--- src/rtl/id_ex_pipe_reg.sv ---
// ID/EX pipeline register for the five-stage MIPS pipeline.
// It captures the decoded instruction, resolves Rw and forwards a same-cycle
// write-back into the operands. It also inserts a load-use bubble and squashes
// the instruction on a taken branch or jump.
module id_ex_pipe_reg #(
  parameter int CTRL_W = 21
) (
  input  logic              clk,
  input  logic              rst_n,
  input  logic              hold,
  input  logic              flush,
  input  logic [31:0]       busA_ID,
  input  logic [31:0]       busB_ID,
  input  logic [31:0]       PC_Addr_ID,
  input  logic [15:0]       imm16_ID,
  input  logic [4:0]        shamt_ID,
  input  logic [5:0]        func_ID,
  input  logic [5:0]        OP_ID,
  input  logic [4:0]        Rs_ID,
  input  logic [4:0]        Rt_ID,
  input  logic [4:0]        Rd_ID,
  input  logic [CTRL_W-1:0] ctrl_ID,
  input  logic [31:0]       busW,
  input  logic [4:0]        Rw_Wr,
  input  logic              RegWr_Wr,
  output logic [31:0]       busA_EX,
  output logic [31:0]       busB_EX,
  output logic [31:0]       PC_Addr_EX,
  output logic [15:0]       imm16_EX,
  output logic [4:0]        shamt_EX,
  output logic [5:0]        func_EX,
  output logic [5:0]        OP_EX,
  output logic [4:0]        Rs_EX,
  output logic [4:0]        Rt_EX,
  output logic [4:0]        Rd_EX,
  output logic [CTRL_W-1:0] ctrl_EX,
  output logic [4:0]        Rw_EX,
  output logic              valid_EX,
  output logic              stall_ID
);

  // Control bundle bit positions used locally
  localparam int B_REGDST   = 2;
  localparam int B_MEMTOREG = 9;
  localparam int B_REGWR    = 10;
  localparam int B_JAL      = 15;

  logic [31:0]       bus_a_reg, bus_b_reg, pc_reg;
  logic [15:0]       imm16_reg;
  logic [4:0]        shamt_reg, rs_reg, rt_reg, rd_reg, rw_reg;
  logic [5:0]        func_reg, op_reg;
  logic [CTRL_W-1:0] ctrl_reg;
  logic              valid_reg;

  logic              fwd_a, fwd_b, hazard, bubble, load;
  logic [31:0]       bus_a_next, bus_b_next;
  logic [4:0]        rw_next;

  // Write-through bypass from the Wr stage; register 0 is never forwarded
  always_comb begin
    fwd_a      = RegWr_Wr && (Rw_Wr != 5'd0) && (Rw_Wr == Rs_ID);
    fwd_b      = RegWr_Wr && (Rw_Wr != 5'd0) && (Rw_Wr == Rt_ID);
    bus_a_next = fwd_a ? busW : busA_ID;
    bus_b_next = fwd_b ? busW : busB_ID;
  end

  // Destination register: Jal links to r31, R-type writes Rd, others write Rt
  always_comb begin
    rw_next = Rt_ID;
    if (ctrl_ID[B_JAL])
      rw_next = 5'd31;
    else if (ctrl_ID[B_REGDST])
      rw_next = Rd_ID;
  end

  // Load-use detection against the load now in EX, plus update selection
  always_comb begin
    hazard = valid_reg && ctrl_reg[B_MEMTOREG] && ctrl_reg[B_REGWR] &&
             (rt_reg != 5'd0) && ((rt_reg == Rs_ID) || (rt_reg == Rt_ID));
    // A squashed instruction must not freeze upstream, so flush masks the stall
    stall_ID = hazard && !flush;
    bubble   = flush || (!hold && hazard);
    load     = !flush && !hold && !hazard;
  end

  // Pipeline register: reset/bubble clear everything, hold keeps, else load
  always_ff @(posedge clk or negedge rst_n) begin
    if (!rst_n) begin
      bus_a_reg <= '0; bus_b_reg <= '0; pc_reg   <= '0; imm16_reg <= '0;
      shamt_reg <= '0; func_reg  <= '0; op_reg   <= '0; rs_reg    <= '0;
      rt_reg    <= '0; rd_reg    <= '0; ctrl_reg <= '0; rw_reg    <= '0;
      valid_reg <= 1'b0;
    end else if (bubble) begin
      bus_a_reg <= '0; bus_b_reg <= '0; pc_reg   <= '0; imm16_reg <= '0;
      shamt_reg <= '0; func_reg  <= '0; op_reg   <= '0; rs_reg    <= '0;
      rt_reg    <= '0; rd_reg    <= '0; ctrl_reg <= '0; rw_reg    <= '0;
      valid_reg <= 1'b0;
    end else if (load) begin
      bus_a_reg <= bus_a_next;
      bus_b_reg <= bus_b_next;
      pc_reg    <= PC_Addr_ID;
      imm16_reg <= imm16_ID;
      shamt_reg <= shamt_ID;
      func_reg  <= func_ID;
      op_reg    <= OP_ID;
      rs_reg    <= Rs_ID;
      rt_reg    <= Rt_ID;
      rd_reg    <= Rd_ID;
      ctrl_reg  <= ctrl_ID;
      rw_reg    <= rw_next;
      valid_reg <= 1'b1;
    end
  end

  assign busA_EX    = bus_a_reg;
  assign busB_EX    = bus_b_reg;
  assign PC_Addr_EX = pc_reg;
  assign imm16_EX   = imm16_reg;
  assign shamt_EX   = shamt_reg;
  assign func_EX    = func_reg;
  assign OP_EX      = op_reg;
  assign Rs_EX      = rs_reg;
  assign Rt_EX      = rt_reg;
  assign Rd_EX      = rd_reg;
  assign ctrl_EX    = ctrl_reg;
  assign Rw_EX      = rw_reg;
  assign valid_EX   = valid_reg;

endmodule

--- config.mk ---
export PLATFORM = asap7
export DESIGN_NAME = id_ex_pipe_reg
export DESIGN_NICKNAME = d
export VERILOG_FILES = /design/src/rtl/id_ex_pipe_reg.sv
export SDC_FILE = /design/constraint.sdc
export NUM_CORES = 1
export LEC_CHECK = 0
export ABC_AREA = 1
export BUFFER_PORTS_ARGS = -buffer_cell BUFx3_ASAP7_75t_R
export CAP_MARGIN = 15
export CELL_PAD_IN_SITES_DETAIL_PLACEMENT = 1
export CELL_PAD_IN_SITES_GLOBAL_PLACEMENT = 1
export CORE_ASPECT_RATIO = 1.4
export CORE_UTILIZATION = 40
export CORNER = TC
export CTS_CLUSTER_DIAMETER = 40
export DETAILED_ROUTE_END_ITERATION = 6
export GPL_TIMING_DRIVEN = 0
export PLACE_DENSITY = 0.83
export SLEW_MARGIN = 20
export SYNTH_ARGS = -nofsm -noshare
export SYNTH_HDL_FRONTEND = slang
export SYNTH_SLANG_ARGS = --single-unit
--- constraint.sdc ---
# times in ps, capacitances in fF
create_clock -name clk -period 320 [get_ports clk]
set_input_delay 16 -clock clk [delete_from_list [all_inputs] [get_ports clk]]
set_output_delay 16 -clock clk [all_outputs]
set_load 5 [all_outputs]
[After elaboration in Yosys (flattened, before gate mapping)]
Cells that the tools add are included.
W data, S select, Z words.
Operators by class
  equal/unequal tests: 4
  muxes and demuxes: 30
  reductions and logical operators: 19
Operator list (count)
  $mux W32: 8
  $mux W5: 12
  $mux W21: 2
  $mux W16: 2
  $mux W6: 4
  $eq A5 B5 Y1: 4
  $logic_and A1 B1 Y1: 11
  $reduce_bool A5 Y1: 2
  $logic_not A1 Y1: 3
  $logic_or A1 B1 Y1: 2
  $mux W1: 2
  $reduce_bool A2 Y1: 1
Word-level totals
  register bits after elaboration: 171
  word-level logic and storage cells: 66

[Depth between registers and ports, before layout]
Gate-level depths: netlist (run 1).
  word-level depth: 8
  gate-level depth with buffers: 9
  depth with buffers taken out: 7

[Least setup slack after synthesis (run 1)]
No wires, ideal clock.
  path type: register to register
  start: register rt_reg[3] (netlist: Rt_EX[3])
  end: register bus_b_reg[0] (netlist: busB_EX[0])
  library setup time: 22.7 ps
  data arrival time: 248.4 ps
  data required time: 297.3 ps
  slack: 48.8 ps
  stages on the path, launching flop included: 10
  buffers on the path: 3
  period minus slack after synthesis: 271.2 ps
  cell sequence: DFFASRHQNx1 -> XOR2x2 -> NAND3x1 -> NOR2x1 -> NOR2x1 -> OAI21x1 -> BUFx6f -> BUFx12f -> BUFx12f -> OAI21x1
On the way
  cells in the longest elaborated chain, start to end: 6
  elaborated cells between the ends (all ways): 12
RTL lines
  from (decl): line 50  | logic [4:0] shamt_reg, rs_reg, rt_reg, rd_reg, rw_reg;
  from (signal assigned): line 107  | rt_reg <= Rt_ID;
  $eq A5 B5 Y1 or $reduce_bool A5 Y1 (tied branches): line 79  | (rt_reg != 5'd0) && ((rt_reg == Rs_ID) || (rt_reg == Rt_ID));
  $logic_or A1 B1 Y1 or $logic_and A1 B1 Y1 (tied branches): line 79, 78
  $logic_and A1 B1 Y1 (*): line 79
  $logic_and A1 B1 Y1 or $logic_not A1 Y1 (tied branches): line 82, 83
  $logic_or A1 B1 Y1 or $logic_and A1 B1 Y1 (tied branches): line 82, 83
  $mux W32 or $reduce_bool A2 Y1 (tied branches)
  to (signal assigned): line 100  | bus_b_reg <= bus_b_next;
  to (decl): line 48  | logic [31:0] bus_a_reg, bus_b_reg, pc_reg;
Mark *: on every way between the ends. The rest lies on a longest branch, timed or not.
A chain may end at the register's enable or synchronous reset.

[Worst setup path after layout (run 1)]
  start: register rt_reg[1] (netlist: Rt_EX[1])
  end: register bus_b_reg[27] (netlist: busB_EX[27])
The elaborated chain is that of the path after synthesis.

==> reports/qor.txt, run 1 <==
Status: finished, violations left
Failing checks: setup timing
Vias in the first global route: 14511
DRT iter0 DRCs: 174
WHS Endpoint: func_EX[5]
Fmax: 3.03 GHz
Vias: 16262
Port Buffers: 378
RSZ-0062 raised after global routing: yes
Cell row count: 84
Grt ovf: 0
CP bufs+invs: 4
Pin count of the biggest net entering global routing: 63
Hold Worst Slack: 4.92 ps
Clock Sinks: 171
Element type at the critical path end: flip-flop
Switching Power: 0.000695 W
Seq cells post-synth: 171
Final Setup Violations: 44
Crit path cell chain: XOR2x2, NAND2x1, NOR3x1, NOR2x1, OAI21x1, BUFx6f, BUFx6f, BUFx12f, OAI21x1, BUFx2
Clk Tree Root Cell: BUFx8
Mapped cell area: 149 um^2
Leakage: 202 nW
Period utilisation layout: 1.03
IO Pins: 379
CP Max Fanout: 10
H-tree level count: 4
Worst EP arrival: 391 ps
Worst-path clk slew: 14 ps
Internal Power: 0.00113 W
Layout area overhead: 67.5%
R2r setup slk: -10 ps
Worst R2R Start: Rt_EX[1]
First-pass GRT wire length: 8900 um
CTS tree: done
Post-route ant nets: 0
Measured slew at the worst slew-check pin: 104 ps
Gpl congestion: 0.561
Largest cells by area after synthesis: DFFASRHQNx1 44%, OAI21x1 13%, INVx1 11%
Most used DFF post-synth: DFFASRHQNx1
Synth Warn #: 1
Worst path required time: 380 ps
Routed WL per cell: 2.87 um
Post-synthesis sequential area ratio: 0.436
Clock share of power: 0.398
Initial core utilization: 0.404
Share of cells above drive strength 1: 0.466
Final HPWL DP: 3460 um
Die W: 18.3 um
Critical R2R Capture: busB_EX[27]
Comb pwr share: 0.341
Tot Pwr: 0.00183 W
Die Ht: 24.8 um
Syn Inst Count: 1195
DRC violations left: 0
Clk Latency, worst-skew pair: 82 ps
Startpoint types: flip-flop
VDD IR max: 0.00483 V
Slew Limit Headroom: 0.676
Final hold violations: 0
Slowest CP cell: DFFASRHQNx1
Min-delay src: func_ID[5]
Post-synth cell types: 20
Mean Syn Cell Area: 0.125 um^2
Fraction of registers with async set/reset: 1.00
Crit path time final: 330 ps
Vias per cell: 6.35
Core area: 369 um^2
Final Skew: 8.27 ps
Diodes inserted: 0
Total Neg Setup Slack: -186 ps
Die ar.: 454 um^2
Leading area contributor after synthesis: DFFASRHQNx1
Routed WL: 7340 um
Worst R2R Path Depth: 10
Final net count: 2586
Crit path max-delay family: buffers and inverters
Depth of the worst hold-timing path: 6
Synth top area share: 0.436
CTS buffer count: 17
Length of the first detailed-routing pass in iterations: 4
Crit-path max cell delay: 77 ps
Worst path depth: 10
Bufs on Longest Clock Path: 2
Pwr/cell area: 7340 nW/um^2
HP Class: input port to flip-flop
Sequential Power Share: 0.261
Final setup margin: -10.5 ps
Fin. max-slew vios: 0
Total GRT Usage: 0.163
Sw frac: 0.380
WS Path Type: flip-flop to flip-flop
Max-Cap Viols: 0
==> through the flow <==
stage	utilization	instance area (um^2)	worst slack, ps	std cells
6_report	0.676	249	-10.5	2559
3_5_place_dp	0.529	195	21.9	1913
3_3_place_gp	0.527	194	25.9	1911
5_1_grt	0.676	249	-11.9	2559
2_1_floorplan	-	156	48.8	1365
4_1_cts	0.629	232	5.32	2335
==> cell families after synthesis <==
| kind of cell | Yosys count | share of synthesized area |
|---|---|---|
| AO/OA/AOI/OAI | 248 | 0.193 |
| XOR/XNOR | 22 | 0.0237 |
| buffers and inverters | 430 | 0.152 |
| flip-flops | 171 | 0.436 |
| other | 1 | 0.000294 |
| AND/OR/NAND/NOR | 323 | 0.195 |
==> layer usage <==
layer | global-route usage | routed length (um)
M2 | 0.284 | 2050
M3 | 0.377 | 4050
M4 | 0.0556 | 721
M5 | 0.0693 | 514
M6 | 0 | 3
M7 | 0 | 3
==> synth_stat cells, types with 3 or more instances <==
cell type	count
AOI21x1	65
OA21x2	10
NOR3x1	6
INVx1	374
NOR2x1	135
BUFx3	17
XNOR2x2	5
OAI21x1	172
BUFx2	28
DFFASRHQNx1	171
NAND2x1	176
XOR2x2	17
NAND3x1	3
BUFx12f	10
==> area by class of cell <==
type                            count  area [um^2]
Clock inverter                     13         2.73
Fill cell                        3192          119
Tie cell                          171         7.48
Buffer                             56         6.31
Clock buffer                       18         5.51
Multi-Input combinational cell    593         61.3
Timing Repair Buffer              995         79.8
Sequential cell                   171         64.8
Tap cell                          168         4.90
Inverter                          374         16.4
==> sequential cells by signal, summed over array words and instances (netlist names), 6 cells and up <==
| signal | count |
|---|---|
| OP_EX | 6 |
| PC_Addr_EX | 32 |
| busA_EX | 32 |
| busB_EX | 32 |
| ctrl_EX | 21 |
| func_EX | 6 |
| imm16_EX | 16 |
==> timing repair <==
item / CTS / global route
hold endpoints to repair: 246 / 66
setup buffers: 0 / 4
setup endpoints to repair: 0 / 54
hold buffers: 391 / 217
gates resized for setup: 0 / 23
==> worst register-to-register path, delay by kind of cell (launching register included) <==
kind | cells | stage delay (ps)
AOI/OAI and AO/OA | 2 | 33
xor gates and xnor gates | 1 | 40
buffers and inverters | 4 | 100
DFF | 1 | 77
and+or+nand+nor | 3 | 60
==> power groups by stage <==
stage	combinational (W)	sequential, W	clock (W)
6_report	0.000624	0.000478	0.000727
3_5_place_dp	0.000451	0.000482	0
3_3_place_gp	0.000444	0.000482	0
4_1_cts	0.000534	0.000473	0.000716
5_1_grt	0.000641	0.000478	0.000745
2_1_floorplan	0.000282	0.000480	0
==> worst max-delay path by stage <==
stage / slack, ps / start / to
5_1_grt: -12 / Rt_EX[1] / busB_EX[27]
6_report: -10 / Rt_EX[1] / busB_EX[27]
3_3_place_gp: 26 / Rt_EX[1] / busB_EX[16]
2_1_floorplan: 49 / Rt_EX[3] / busB_EX[0]
3_5_place_dp: 22 / Rt_EX[3] / busB_EX[15]
4_1_cts: 5 / Rt_EX[3] / busA_EX[9]
==> layout by cell type (no fill, tap or decap), types with 17 or more instances in the layout <==
cell | netlist | layout
INVx1 | 374 | 374
NAND2x1 | 176 | 176
DFFASRHQNx1 | 171 | 171
TIEHIx1 | 1 | 171
XOR2x2 | 17 | 17
BUFx3 | 17 | 418
NOR2x1 | 135 | 135
OAI21x1 | 172 | 172
BUFx16f | 0 | 18
AOI21x1 | 65 | 65
BUFx2 | 28 | 615
Power figures use the tool's default switching activity.
==> inputs of run 2 (changes only) <==
- CORE_ASPECT_RATIO: 1.4 -> 0.8
==> reports/qor.txt, run 2 (synthesized netlist as in run 1, its figures left out) <==
Startpoint types: flip-flop
Final HPWL DP: 3290 um (-5.0%)
Leakage: 204 nW (+0.67%)
Cell row count: 63 (-25%)
RSZ-0062 raised after global routing: yes
Gpl congestion: 0.558 (-0.57%)
Die Ht: 19.3 um (-22%)
Routed WL per cell: 2.85 um (-0.60%)
WS Path Type: flip-flop to output pin
Commonest non-fill, non-tap cell in the layout: BUFx2
Crit path cell chain: XOR2x2, NAND3x1, NOR2x1, NOR2x1, BUFx3, NOR3x1, BUFx6f
Crit-path max cell delay: 77 ps (about the same)
Vias per cell: 6.50 (+2.3%)
H-tree level count: 4 (unchanged)
Vias in the first global route: 14453 (-0.40%)
Share of cells above drive strength 1: 0.470 (+0.00333)
Final setup margin: -11.9 ps (-1.40 ps)
R2r setup slk: -7 ps (+4 ps)
Die ar.: 454 um^2 (-0.14%)
Core area: 366 um^2 (-0.83%)
Crit path time final: 332 ps (+1.40 ps)
Tot Pwr: 0.00184 W (+0.53%)
CTS tree: done
Grt ovf: 0 (unchanged)
Slowest CP cell: DFFASRHQNx1
Failing checks: setup timing
Worst path required time: 304 ps (-76 ps)
Max-Cap Viols: 0 (unchanged)
Initial core utilization: 0.407 (+0.00338)
HP Class: input port to flip-flop
Post-route ant nets: 0 (unchanged)
Period utilisation layout: 1.04 (+0.00439)
Slew Limit Headroom: 0.283 (-0.393)
Status: finished, violations left
Routed WL: 7220 um (-1.6%)
Hold Worst Slack: 2.94 ps (-1.98 ps)
Layout area overhead: 66.5%
Min-delay src: busW[13]
Critical R2R Capture: func_EX[4]
Element type at the critical path end: output pin
Clock Sinks: 171 (unchanged)
Diodes inserted: 0 (unchanged)
Clk Latency, worst-skew pair: 82 ps (about the same)
Final net count: 2600 (+0.54%)
IO Pins: 379 (unchanged)
Length of the first detailed-routing pass in iterations: 4 (unchanged)
Final hold violations: 0 (unchanged)
First-pass GRT wire length: 8460 um (-4.9%)
Die W: 23.6 um (+29%)
Worst-path clk slew: 15 ps (about the same)
Final Skew: 7.81 ps (-0.459 ps)
CTS buffer count: 17 (unchanged)
Fmax: 3.01 GHz (-0.42%)
Total GRT Usage: 0.153 (-0.00926)
Most frequent cells in the layout: 644 x BUFx2, 398 x BUFx3, 374 x INVx1, 176 x NAND2x1, 172 x OAI21x1
Worst R2R Start: Rt_EX[3]
Final Setup Violations: 35 (-20%)
Filler cells: 3188 (-0.13%)
VDD IR max: 0.00611 V (+26%)
Vias: 16457 (+1.2%)
Fin. max-slew vios: 0 (unchanged)
DRC violations left: 0 (unchanged)
Clk Tree Root Cell: BUFx8
CP dominant cell by count: NOR2x1
Port Buffers: 378 (unchanged)
Pwr/cell area: 7420 nW/um^2 (+1.1%)
Worst EP arrival: 316 ps (-75 ps)
Depth of the worst hold-timing path: 6 (unchanged)
Bufs on Longest Clock Path: 2 (unchanged)
CP Max Fanout: 4 (-6)
WHS Endpoint: busB_EX[13]
DRT iter0 DRCs: 194 (+11%)
Pin count of the biggest net entering global routing: 64 (+1.6%)
Measured slew at the worst slew-check pin: 229 ps (+126 ps)
Place WS: 19.6 ps (-2.33 ps)
Worst R2R Path Depth: 10 (unchanged)
run 2: cell count changes in the layout (fill, tap and decap cells not counted), sizes merged:
cell,before,now
BUF,1069,1087
INV,381,384
CKINVDC,6,0
run 2: layout make-up:
| type | instances | area, um^2 | area share |
|---|---|---|---|
| clock buffers | 22 | 6.20 | 0.0250 |
| well taps | 126 | 3.67 | 0.0148 |
| flip-flops and latches | 171 | 64.8 | 0.262 |
| clock inverters | 10 | 0.962 | 0.00388 |
| multi-input cells | 593 | 61.3 | 0.247 |
| tie cells | 171 | 7.48 | 0.0302 |
| inverters | 374 | 16.4 | 0.0660 |
| repair buffers | 1009 | 80.6 | 0.325 |
| plain buffers | 56 | 6.39 | 0.0258 |
run 2: critical path, delay by kind of cell (launching register included):
family	cells	cell delay, ps
flip-flops	1	77
AND/OR/NAND/NOR	4	70
buffers and inverters	2	46
XOR/XNOR	1	38
run 2: worst max path at each step:
| stage | start | end | slack (ps) | cells past startpoint |
|---|---|---|---|---|
| after floorplan | Rt_EX[3] | busB_EX[0] | 49 | 9 |
| after global placement | Rt_EX[1] | busB_EX[2] | 24 | 9 |
| after detailed placement | Rt_EX[3] | busB_EX[29] | 20 | 9 |
| after CTS | Rt_EX[3] | imm16_EX[14] | 6 | 10 |
| after global routing | Rt_EX[3] | stall_ID | -20 | 7 |
| final | Rt_EX[3] | stall_ID | -12 | 7 |
run 2: timing repair:
item,CTS,global route
endpoints found under the setup margin,0,46
setup buffers,0,10
hold endpoints to repair,238,71
resized for setup,0,13
hold buffers,383,233
run 2: per-layer routing:
metal	share of wire	up-vias	GRT usage	wire length, um
M2	0.29	9015	0.296	2070
M6	0	0	0	0
M1	-	5650	-	-
M7	0	-	0	0
M5	0.050	2	0.0455	362
M4	0.11	336	0.0606	783
M3	0.55	1454	0.343	4000
run 2: metrics by stage:
| step | instances | util | TNS (ps) | area [um^2] |
|---|---|---|---|---|
| final | 2532 | 0.678 | -85.6 | 248 |
| after global routing | 2532 | 0.678 | -487 | 248 |
| after CTS | 2286 | 0.626 | 0 | 229 |
| after detailed placement | 1871 | 0.530 | 0 | 194 |
| after global placement | 1869 | 0.528 | 0 | 193 |
| after floorplan | 1365 | - | 0 | 156 |
run 2: report_power, final:
group / internal [W] / total [W] / leakage [nW] / switching (W)
clock network: 0.000425 / 0.000735 / 10.9 / 0.000310
logic: 0.000277 / 0.000625 / 166 / 0.000348
registers: 0.000460 / 0.000477 / 26.4 / 0.0000171
total: 0.00116 / 0.00184 / 204 / 0.000675
==> inputs of run 3 (changes only) <==
- SKIP_LAST_GASP: not set -> 1
==> reports/qor.txt, run 3 (synthesized netlist as in run 1, its figures left out) <==
Status: finished, violations left
Failing checks: setup timing
Die ar.: 454 um^2 (unchanged)
Clk Latency, worst-skew pair: 83 ps (about the same)
Initial core utilization: 0.407 (unchanged)
Routed WL per cell: 2.86 um (+0.42%)
Sequential cell area: 64.8 um^2 (unchanged)
Post-route ant nets: 0 (unchanged)
Slew Limit Headroom: 0.321 (+0.0383)
Length of the first detailed-routing pass in iterations: 4 (unchanged)
WS Path Type: flip-flop to flip-flop
Fin. max-slew vios: 0 (unchanged)
Area of the multi-input gates: 61.3 um^2 (unchanged)
Layout area overhead: 66.1%
Cell row count: 63 (unchanged)
DRT iter0 DRCs: 175 (-9.8%)
CTS buffer count: 17 (unchanged)
Bufs on Longest Clock Path: 2 (unchanged)
Vias: 16370 (-0.53%)
RSZ-0062 raised after global routing: yes
Crit path time final: 330 ps (-1.72 ps)
Vias per cell: 6.48 (-0.33%)
Die W: 23.6 um (unchanged)
Measured slew at the worst slew-check pin: 217 ps (-12.3 ps)
Share of cells above drive strength 1: 0.469 (-0.00110)
Leakage: 203 nW (-0.47%)
First-pass GRT wire length: 8460 um (unchanged)
Hold Worst Slack: 1.30 ps (-1.64 ps)
HP Class: input port to flip-flop
Pwr/cell area: 7440 nW/um^2 (+0.23%)
Worst EP arrival: 388 ps (+72 ps)
Core area: 366 um^2 (unchanged)
Filler cells: 3181 (-0.22%)
Most frequent cells in the layout: 639 x BUFx2, 401 x BUFx3, 374 x INVx1, 176 x NAND2x1, 172 x OAI21x1
Fin util: 0.676 (-0.00163)
Grt ovf: 0 (unchanged)
Final Skew: 8.82 ps (+1.01 ps)
Final hold violations: 0 (unchanged)
Final HPWL DP: 3290 um (unchanged)
Port Buffers: 378 (unchanged)
Element type at the critical path end: flip-flop
Fmax: 3.03 GHz (+0.52%)
Final Setup Violations: 43 (+23%)
H-tree level count: 4 (unchanged)
Gpl congestion: 0.558 (unchanged)
Clock Sinks: 171 (unchanged)
Routed WL: 7240 um (+0.22%)
Worst-path clk slew: 18 ps (+3 ps)
DRC violations left: 0 (unchanged)
Period utilisation layout: 1.03 (-0.00537)
Startpoint types: flip-flop
CTS tree: done
Die Ht: 19.3 um (unchanged)
CP Max Fanout: 10 (+6)
Total GRT Usage: 0.153 (unchanged)
Diodes inserted: 0 (unchanged)
Vias in the first global route: 14453 (unchanged)
IO Pins: 379 (unchanged)
Pin count of the biggest net entering global routing: 64 (unchanged)
Worst path required time: 378 ps (+74 ps)
VDD IR max: 0.00626 V (+2.6%)
Tot Pwr: 0.00184 W (about the same)
Max-Cap Viols: 0 (unchanged)
Clk Tree Root Cell: BUFx8
Commonest non-fill, non-tap cell in the layout: BUFx2
Final setup margin: -10.2 ps (+1.72 ps)
Final net count: 2595 (-0.19%)
[run 3: what timing repair did]
action                                 CTS  global route
resized for setup                        0             8
setup buffers                            0            10
endpoints found under the hold margin  238            71
setup endpoints to repair                0            46
hold buffers                           383           228
[run 3: power breakdown]
group | switching [W] | total, W | internal, W
logic | 0.000347 | 0.000623 | 0.000276
clock network | 0.000312 | 0.000737 | 0.000425
registers | 0.0000175 | 0.000478 | 0.000460
total | 0.000676 | 0.00184 | 0.00116
[run 3: worst paths after layout]
kind	startpoint	end	slack, ps	depth (start not counted)
setup / recovery	Rt_EX[0]	busA_EX[27]	-10	10
hold / removal	busW[13]	busA_EX[13]	1	6
setup reg to reg	Rt_EX[0]	busA_EX[27]	-10	10
hold reg to reg	valid_EX	valid_EX	71	1
max in group asynchronous	rst_n	OP_EX[3]	203	6
min in group asynchronous	rst_n	busB_EX[0]	22	6
[run 3: final cells by class]
type | count | area share
plain buffers | 56 | 0.0255
well taps | 126 | 0.0149
inverters | 374 | 0.0662
tie cells | 171 | 0.0303
clock inverters | 10 | 0.00389
multi-input cells | 593 | 0.248
clock buffers | 22 | 0.0251
repair buffers | 1004 | 0.324
flip-flops and latches | 171 | 0.262
[run 3: per-layer routing]
metal  vias to the layer above  wire (um)  GRT usage
M7                           -          0          0
M5                           4        389     0.0455
M1                        5640          -          -
M6                           0          1          0
M3                        1491       3960      0.343
M2                        8882       2070      0.296
M4                         353        813     0.0606
[run 3: through the flow]
step | instances | TNS [ps] | cell area (um^2) | setup slack (ps)
after floorplan | 1365 | 0 | 156 | 48.8
after global placement | 1869 | 0 | 193 | 24.4
after detailed placement | 1871 | 0 | 194 | 19.6
after CTS | 2286 | 0 | 229 | 6.19
after global routing | 2527 | -737 | 247 | -20.6
final | 2527 | -139 | 247 | -10.2
[run 3: worst max-delay path: stages, from the launching register on]
cell and delay (ps):
DFFASRHQNx1 77, XOR2x2 37, NAND3x1 15, NOR2x1 17, NOR2x1 19, OAI21x1 15, BUFx6f 25, BUFx4f 28
BUFx3 24, BUFx12f 21, OAI21x1 19
